$ cat src/rtl/lsm_pkg.sv
// Shared constants for the load/store-multiple decode sequencer.
package lsm_pkg;

  localparam logic [3:0] OP_LM = 4'b0110;
  localparam logic [3:0] OP_SM = 4'b0111;

  localparam int OPC_HI  = 15;
  localparam int OPC_LO  = 12;
  localparam int BASE_HI = 11;
  localparam int BASE_LO = 9;

  typedef enum logic {
    ST_IDLE = 1'b0,
    ST_SEQ  = 1'b1
  } state_e;

endpackage

$ cat src/rtl/lsm_sequencer_lsb_prio_enc.sv
// Lowest-set-bit priority encoder: index, one-hot and any-set flag.
module lsb_prio_enc #(
  parameter int NREG = 8,
  parameter int RA_W = 3
) (
  input  logic [NREG-1:0] mask_i,
  output logic [RA_W-1:0] idx_o,
  output logic [NREG-1:0] onehot_o,
  output logic            any_o
);

  // Two's-complement trick isolates the lowest set bit.
  assign onehot_o = mask_i & (~mask_i + NREG'(1));
  assign any_o    = |mask_i;

  always_comb begin
    idx_o = '0;
    for (int i = NREG - 1; i >= 0; i--) begin
      if (mask_i[i]) idx_o = RA_W'(i);
    end
  end

endmodule

$ cat src/rtl/lsm_sequencer.sv
// Decode-stage LM/SM micro-sequencer; passes other instructions through.
// Build option LSM_EMPTY_SKIP_EN drops LM/SM with an empty register mask.
module lsm_sequencer
  import lsm_pkg::*;
#(
  parameter int DATA_W = 16,
  parameter int NREG   = 8,
  parameter int RA_W   = 3
) (
  input  logic              clk,
  input  logic              rst_n,
  input  logic              flush,
  input  logic              in_valid,
  output logic              in_ready,
  input  logic [15:0]       in_ir,
  input  logic [DATA_W-1:0] in_pc,
  output logic              out_valid,
  input  logic              out_ready,
  output logic [15:0]       out_ir,
  output logic [DATA_W-1:0] out_pc,
  output logic              out_uop,
  output logic              out_is_lm,
  output logic              out_is_sm,
  output logic [RA_W-1:0]   out_reg,
  output logic [RA_W-1:0]   out_base,
  output logic [DATA_W-1:0] out_offset,
  output logic              out_first,
  output logic              out_last,
  output logic              busy
);

  state_e state_q, state_d;
  logic [NREG-1:0]   rem_q, rem_d;
  logic [DATA_W-1:0] cnt_q, cnt_d;
  logic              vld_q, vld_d;
  logic [15:0]       ir_q, ir_d;
  logic [DATA_W-1:0] pc_q, pc_d;
  logic              uop_q, uop_d;
  logic              lm_q, lm_d;
  logic              sm_q, sm_d;
  logic [RA_W-1:0]   reg_q, reg_d;
  logic [RA_W-1:0]   base_q, base_d;
  logic [DATA_W-1:0] off_q, off_d;
  logic              first_q, first_d;
  logic              last_q, last_d;

  logic [NREG-1:0] enc_in, enc_oh, rem_nxt;
  logic [RA_W-1:0] enc_idx;
  logic            enc_any;
  logic [3:0]      opc;
  logic            is_lsm, accept, drop;

  assign opc    = in_ir[OPC_HI:OPC_LO];
  assign is_lsm = (opc == OP_LM) | (opc == OP_SM);
  assign enc_in = (state_q == ST_SEQ) ? rem_q : in_ir[NREG-1:0];

  lsb_prio_enc #(
    .NREG (NREG),
    .RA_W (RA_W)
  ) u_enc (
    .mask_i   (enc_in),
    .idx_o    (enc_idx),
    .onehot_o (enc_oh),
    .any_o    (enc_any)
  );

  assign rem_nxt = enc_in & ~enc_oh;

  assign in_ready = rst_n & (state_q == ST_IDLE)
                  & (~vld_q | out_ready) & ~flush;
  assign accept   = in_valid & in_ready;

`ifdef LSM_EMPTY_SKIP_EN
  assign drop = is_lsm & ~enc_any;
`else
  assign drop = 1'b0;
`endif

  always_comb begin
    state_d = state_q;
    rem_d   = rem_q;
    cnt_d   = cnt_q;
    vld_d   = vld_q;
    ir_d    = ir_q;
    pc_d    = pc_q;
    uop_d   = uop_q;
    lm_d    = lm_q;
    sm_d    = sm_q;
    reg_d   = reg_q;
    base_d  = base_q;
    off_d   = off_q;
    first_d = first_q;
    last_d  = last_q;
    if (flush) begin
      vld_d   = 1'b0;
      rem_d   = '0;
      cnt_d   = '0;
      state_d = ST_IDLE;
    end else begin
      if (vld_q && out_ready) vld_d = 1'b0;
      if (accept && !drop) begin
        vld_d   = 1'b1;
        ir_d    = in_ir;
        pc_d    = in_pc;
        base_d  = in_ir[BASE_HI:BASE_LO];
        reg_d   = '0;
        off_d   = '0;
        first_d = 1'b1;
        last_d  = 1'b1;
        uop_d   = 1'b0;
        lm_d    = 1'b0;
        sm_d    = 1'b0;
        if (is_lsm && enc_any) begin
          uop_d  = 1'b1;
          lm_d   = (opc == OP_LM);
          sm_d   = (opc == OP_SM);
          reg_d  = enc_idx;
          rem_d  = rem_nxt;
          cnt_d  = DATA_W'(1);
          last_d = ~|rem_nxt;
          if (|rem_nxt) state_d = ST_SEQ;
        end
      end else if (state_q == ST_SEQ && out_ready) begin
        vld_d   = 1'b1;
        reg_d   = enc_idx;
        off_d   = cnt_q;
        first_d = 1'b0;
        rem_d   = rem_nxt;
        cnt_d   = cnt_q + DATA_W'(1);
        last_d  = ~|rem_nxt;
        if (~|rem_nxt) state_d = ST_IDLE;
      end
    end
  end

  always_ff @(posedge clk) begin
    if (!rst_n) begin
      state_q <= ST_IDLE;
      rem_q   <= '0;
      cnt_q   <= '0;
      vld_q   <= 1'b0;
      ir_q    <= '0;
      pc_q    <= '0;
      uop_q   <= 1'b0;
      lm_q    <= 1'b0;
      sm_q    <= 1'b0;
      reg_q   <= '0;
      base_q  <= '0;
      off_q   <= '0;
      first_q <= 1'b0;
      last_q  <= 1'b0;
    end else begin
      state_q <= state_d;
      rem_q   <= rem_d;
      cnt_q   <= cnt_d;
      vld_q   <= vld_d;
      ir_q    <= ir_d;
      pc_q    <= pc_d;
      uop_q   <= uop_d;
      lm_q    <= lm_d;
      sm_q    <= sm_d;
      reg_q   <= reg_d;
      base_q  <= base_d;
      off_q   <= off_d;
      first_q <= first_d;
      last_q  <= last_d;
    end
  end

  assign out_valid  = vld_q;
  assign out_ir     = ir_q;
  assign out_pc     = pc_q;
  assign out_uop    = uop_q;
  assign out_is_lm  = lm_q;
  assign out_is_sm  = sm_q;
  assign out_reg    = reg_q;
  assign out_base   = base_q;
  assign out_offset = off_q;
  assign out_first  = first_q;
  assign out_last   = last_q;
  assign busy       = (state_q == ST_SEQ);

endmodule

$ cat config.mk
export PLATFORM = asap7
export DESIGN_NAME = lsm_sequencer
export DESIGN_NICKNAME = d
export VERILOG_FILES = /design/src/rtl/lsm_pkg.sv /design/src/rtl/lsm_sequencer_lsb_prio_enc.sv /design/src/rtl/lsm_sequencer.sv
export SDC_FILE = /design/constraint.sdc
export NUM_CORES = 1
export LEC_CHECK = 0
export ABC_AREA = 0
export BUFFER_PORTS_ARGS = -buffer_cell BUFx2_ASAP7_75t_R
export CAP_MARGIN = 20
export CORE_MARGIN = 2
export CORE_UTILIZATION = 55
export CORNER = WC
export DETAILED_ROUTE_END_ITERATION = 7
export PLACE_DENSITY = 0.81
export SLEW_MARGIN = 20
export SYNTH_ARGS = -nofsm -noshare
export SYNTH_HDL_FRONTEND = slang
export SYNTH_SLANG_ARGS = --single-unit
$ cat constraint.sdc
# times in ps, capacitances in fF
create_clock -name clk -period 640 [get_ports clk]
set_clock_uncertainty 20 [all_clocks]
set_input_delay 160 -clock clk [delete_from_list [all_inputs] [get_ports clk]]
set_output_delay 160 -clock clk [all_outputs]
set_load 3 [all_outputs]
; Word level (Yosys, flattened, before mapping)
; Index checks and enable logic that the tools add are counted.
[op_classes]
addsub = 2
n_eq_ne = 5
muxes = 36
bitwise = 14
reduce_logical = 13
[op_table]
columns = cell, n
row1 = $mux W16, 5
row2 = $mux W3, 11
row3 = $mux W8, 4
row4 = $add A16 B1 Y16 const B, 1
row5 = $and A8 B8 Y8, 2
row6 = $mux W1, 16
row7 = $not A8 Y8, 2
row8 = $reduce_or A8 Y1, 2
row9 = $add A8 B1 Y8 const B, 1
row10 = $eq A4 B3 Y1 const B, 2
row11 = $reduce_and A2 Y1, 3
row12 = $and A1 B1 Y1, 4
row13 = $ne A2 B1 Y1 const B, 2
row14 = $not A1 Y1, 4
row15 = $reduce_and A4 Y1, 1
row16 = $logic_and A1 B1 Y1, 3
row17 = $reduce_bool A3 Y1, 1
row18 = $ne A2 B2 Y1 const B, 1
row19 = $or A1 B1 Y1, 2
row20 = $reduce_bool A2 Y1, 1
row21 = $reduce_or A2 Y1, 1
row22 = $logic_not A1 Y1, 1
[word_totals]
regBits = 85

; Depth between registers and ports, before layout
[logic_depth]
word_depth = 11
mapped_depth = 9

; By module
; From an unflattened synthesis, not the netlist that was laid out.
[hier_totals]
hier_cells = 538
area_unflattened_um2 = 62.854
[modules_own_cells]
columns = module, n_inst, cells_per_inst, area_per_inst_um2
row1 = lsm_sequencer, 1, 511, 60.565
row2 = lsb_prio_enc, 1, 27, 2.289

; Worst setup path after synthesis
; OpenSTA, ideal clock, no wires.
[synth_path]
path_type = in2reg
start = input flush
end = register cnt_q[4]
t_arrival_ps = 519.1
t_required_ps = 592.4
slack_ps = 73.4
stages = 8
path_buffers = 2
path_cell_list = INVx2 -> NAND2x1 -> NOR3x1 -> OA211x2 -> NOR2x1 -> BUFx2 -> OA211x2 -> BUFx2
[synth_between]
elab_chain_len = 5
word_cells_on_any_way = 8
cone_classes = eq/ne (1) / mux (1) / bitwise (3) / reduce/logical (3)
[synth_rtl]
columns = item, line_no
row1 = from (decl), lsm_sequencer.sv:12  ; input logic flush,
row2 = $not A1 Y1 (no source line), n/a
row3 = $and A1 B1 Y1, lsm_sequencer.sv:70  ; & (~vld_q | out_ready) & ~flush;
row4 = $and A1 B1 Y1, lsm_sequencer.sv:71  ; assign accept = in_valid & in_ready;
row5 = $ne A2 B1 Y1 (no source line) or $reduce_bool A2 Y1 (tied branches), n/a
row6 = $reduce_and A2 Y1 (no source line), n/a
row7 = to (signal assigned), lsm_sequencer.sv:155  ; cnt_q <= cnt_d;
row8 = to (decl), lsm_sequencer.sv:34  ; logic [DATA_W-1:0] cnt_q, cnt_d;
; Parallel ways exist; a longest one is shown, timed or not.
; A chain may end at the register's enable or synchronous reset.

; Worst setup path after layout
[layout_path]
start = register state_q (netlist: busy)
end = register cnt_q[13]
[layout_between]
elab_chain_len = 7
word_cells_on_any_way = 13
cone_classes = eq/ne (1) / mux (2) / bitwise (5) / reduce/logical (5)
[layout_rtl]
columns = item, line_no
row1 = from (decl), lsm_sequencer.sv:32  ; state_e state_q, state_d;
row2 = from (signal assigned), lsm_sequencer.sv:153  ; state_q <= state_d;
row3 = $not A1 Y1, lsm_sequencer.sv:69  ; assign in_ready = rst_n & (state_q == ST_IDLE)
row4 = $and A1 B1 Y1, lsm_sequencer.sv:69
row5 = $and A1 B1 Y1 (2 in series), lsm_sequencer.sv:70
row6 = $and A1 B1 Y1, lsm_sequencer.sv:71
row7 = $ne A2 B1 Y1 (no source line) or $reduce_bool A2 Y1 (tied branches), n/a
row8 = $reduce_and A2 Y1 (no source line), n/a
; Parallel ways exist; a longest one is shown, timed or not.

==> run metrics <==
type of the worst min-delay path flop to flop; Fin. Hold Viols 0; post-DP HPWL about 950 um; Max Buffers Root-to-Sink 2; multi-input logic area between 20 and 30 um^2; result of the run completed; DP Area between 60 and 70 um^2; register area share after synthesis 40.1%; total core area around 100 um^2; wire length of the first global-routing pass 1900 um; non-filler cells, final 610; Worst EP arrival approximately 650 ps; antenna cells 0; CP max FO 16; Slew @ Worst Pin ~210 ps; post-CTS sizing 0; Reg area approximately 24 um^2; Lkg Pwr around 870 nW; placed cell count 595; Num CTS Buffers 9; Placer Congestion 0.543; Top FF cell, synth DFFHQNx1; Mapped Cells between 400 and 500; top cells by area, synth DFFHQNx1, OA211x2, BUFx2; Post-CTS Repair Setup Buffers 0; nets around 570; crit path launch type flop; First DRT Iteration DRCs between 90 and 100; CTS tree built; fmax 1.69 GHz; WL per Instance roughly 2 um; synthesized net count around 530; IO Pins a little under 100; clk slew on worst S/H paths approximately 56 ps; post-layout minimum cycle time between 500 and 600 ps; Vias 4,216; layout filler cell count about 550; final std cell area, no fill about 65 um^2; root buffer cell BUFx2; RSZ-0062 raised after global routing false; vias in the first global route roughly 3,800; maxcap violations 0; flops & latches, synth 81; Ys Warns 1; DRC 0; share of post-route cells with drive strength above 1 about 46%; synth unique cells 31; commonest cells in the synthesized netlist DFFHQNx1, INVx1, BUFx2, OA211x2, OR2x2; Worst setup EP type flop; Yosys top cell by area DFFHQNx1; post-route clock period utilization between 90 and 100%; Avg Cell Area, Syn around 0.12 um^2; fin. max-slew vios 0; Synth top area share 40.1%; drt pass-1 iters 2; initial core utilization a little under three fifths; H-Tree Level Count 3; num rows 37; Clock Sinks 81; port bufs 98; kind of critical path flop to flop; Final Routed Wirelength between 1000 and 1500 um; Layout Area Growth over Synthesis 10.2%; Required @ worst endpoint between 600 and 700 ps; Mapped Area about 60 um^2; via/cell ratio ~7; most common cell in the synthesized netlist DFFHQNx1; final setup violation count 0; share of synthesized flip-flops with an asynchronous set or reset 0%; # hold bufs at CTS 0; Setup TNS 0 ps; Tot GR Track Use approximately 7.1%; Overflow after GRT 0; die height approximately 14 um; Die Span X between 10 and 15 um; die area about 200 um^2; largest net degree at the start of global routing 46; Pwr Density approximately 3500 nW/um^2; Peak VDD IR around 1.7 mV; worst relative slew slack around a third; ANT nets after route 0; latest clock arrival within the worst-skew pair 99 ps
## cell families (layout without fill, tap and decap cells)
logic type                 count (synthesis)  in the layout  share of synthesized area, %
DFF                                       81             81                          40.1
adders and majority gates                  1              1                         0.223
and+or+nand+nor                          129            129                          19.7
AOI/OAI and AO/OA                        120            120                          23.7
buffers and inverters                    159            204                          15.9
xor gates and xnor gates                   1              1                         0.272
## layout make-up
class | count | area share (%)
repair buffers | 107 | 12.0
clock buffers | 15 | 2.72
flip-flops and latches | 81 | 36.4
well taps | 74 | 3.33
multi-input cells | 251 | 39.9
inverters | 82 | 5.57
## power by group
part	internal, mW	total (mW)	leakage (nW)	switching (mW)
clock network	0.0381	0.0761	30.6	0.0380
registers	0.121	0.122	208	0.000929
logic	0.0129	0.0287	633	0.0151
## worst max-delay path, stage by stage (launching register included)
cell and delay [ps]:
DFFHQNx1 125, INVx2 67, OR3x1 74, AO22x1 55
OA211x2 85, OAI21x1 59, OR3x1 42, AND3x1 37
## layout by cell type, fill, tap and decap left out
cell	instances
AND2x2	17
AND3x1	11
AND4x1	3
AO21x1	14
AO221x1	1
AO222x2	2
AO22x1	2
AO32x1	8
AOI21x1	3
AOI22x1	1
BUFx10	2
BUFx2	117
BUFx24	1
BUFx3	1
BUFx4f	1
DFFHQNx1	81
INVx1	80
INVx2	2
MAJx2	1
NAND2x1	19
NAND2x2	1
NAND3x1	1
NOR2x1	7
NOR2x2	1
NOR3x1	1
OA211x2	54
OA21x2	11
OAI21x1	13
OAI22x1	11
OR2x2	37
OR3x1	25
OR4x1	6
XNOR2x2	1
## path summary, 6_finish.rpt
kind	startpoint	to	slack [ps]	depth (start not counted)
setup / recovery	busy$_SDFFE_PP0P_	cnt_q[13]$_SDFFE_PP0P_	49	7
hold / removal	out_offset[10]$_SDFFE_PN0P_	out_offset[10]$_SDFFE_PN0P_	57	1
setup reg to reg	busy$_SDFFE_PP0P_	cnt_q[13]$_SDFFE_PP0P_	49	7
hold reg to reg	out_offset[10]$_SDFFE_PN0P_	out_offset[10]$_SDFFE_PN0P_	57	1
## stage by stage
stage / hold slack, ps / utilization (%) / power, mW / worst slack, ps
after floorplan: 55.8 / - / 0.150 / 73.4
after global placement: 57.9 / 61.5 / 0.156 / 24.8
after detailed placement: 58.0 / 61.5 / 0.156 / 19.2
after CTS: 57.2 / 63.3 / 0.228 / 17.6
after global routing: 59.1 / 63.3 / 0.233 / 36.1
final: 57.1 / 63.3 / 0.227 / 49.5
## metal layers
layer,wire length [um],GRT usage (%),vias to the layer above
M2,485,15.9,2219
M4,112,2.41,61
M7,0,0,-
M6,0,0,0
M5,64,2.99,0
M1,-,-,1667
M3,567,13.2,269
Power figures use the tool's default switching activity.
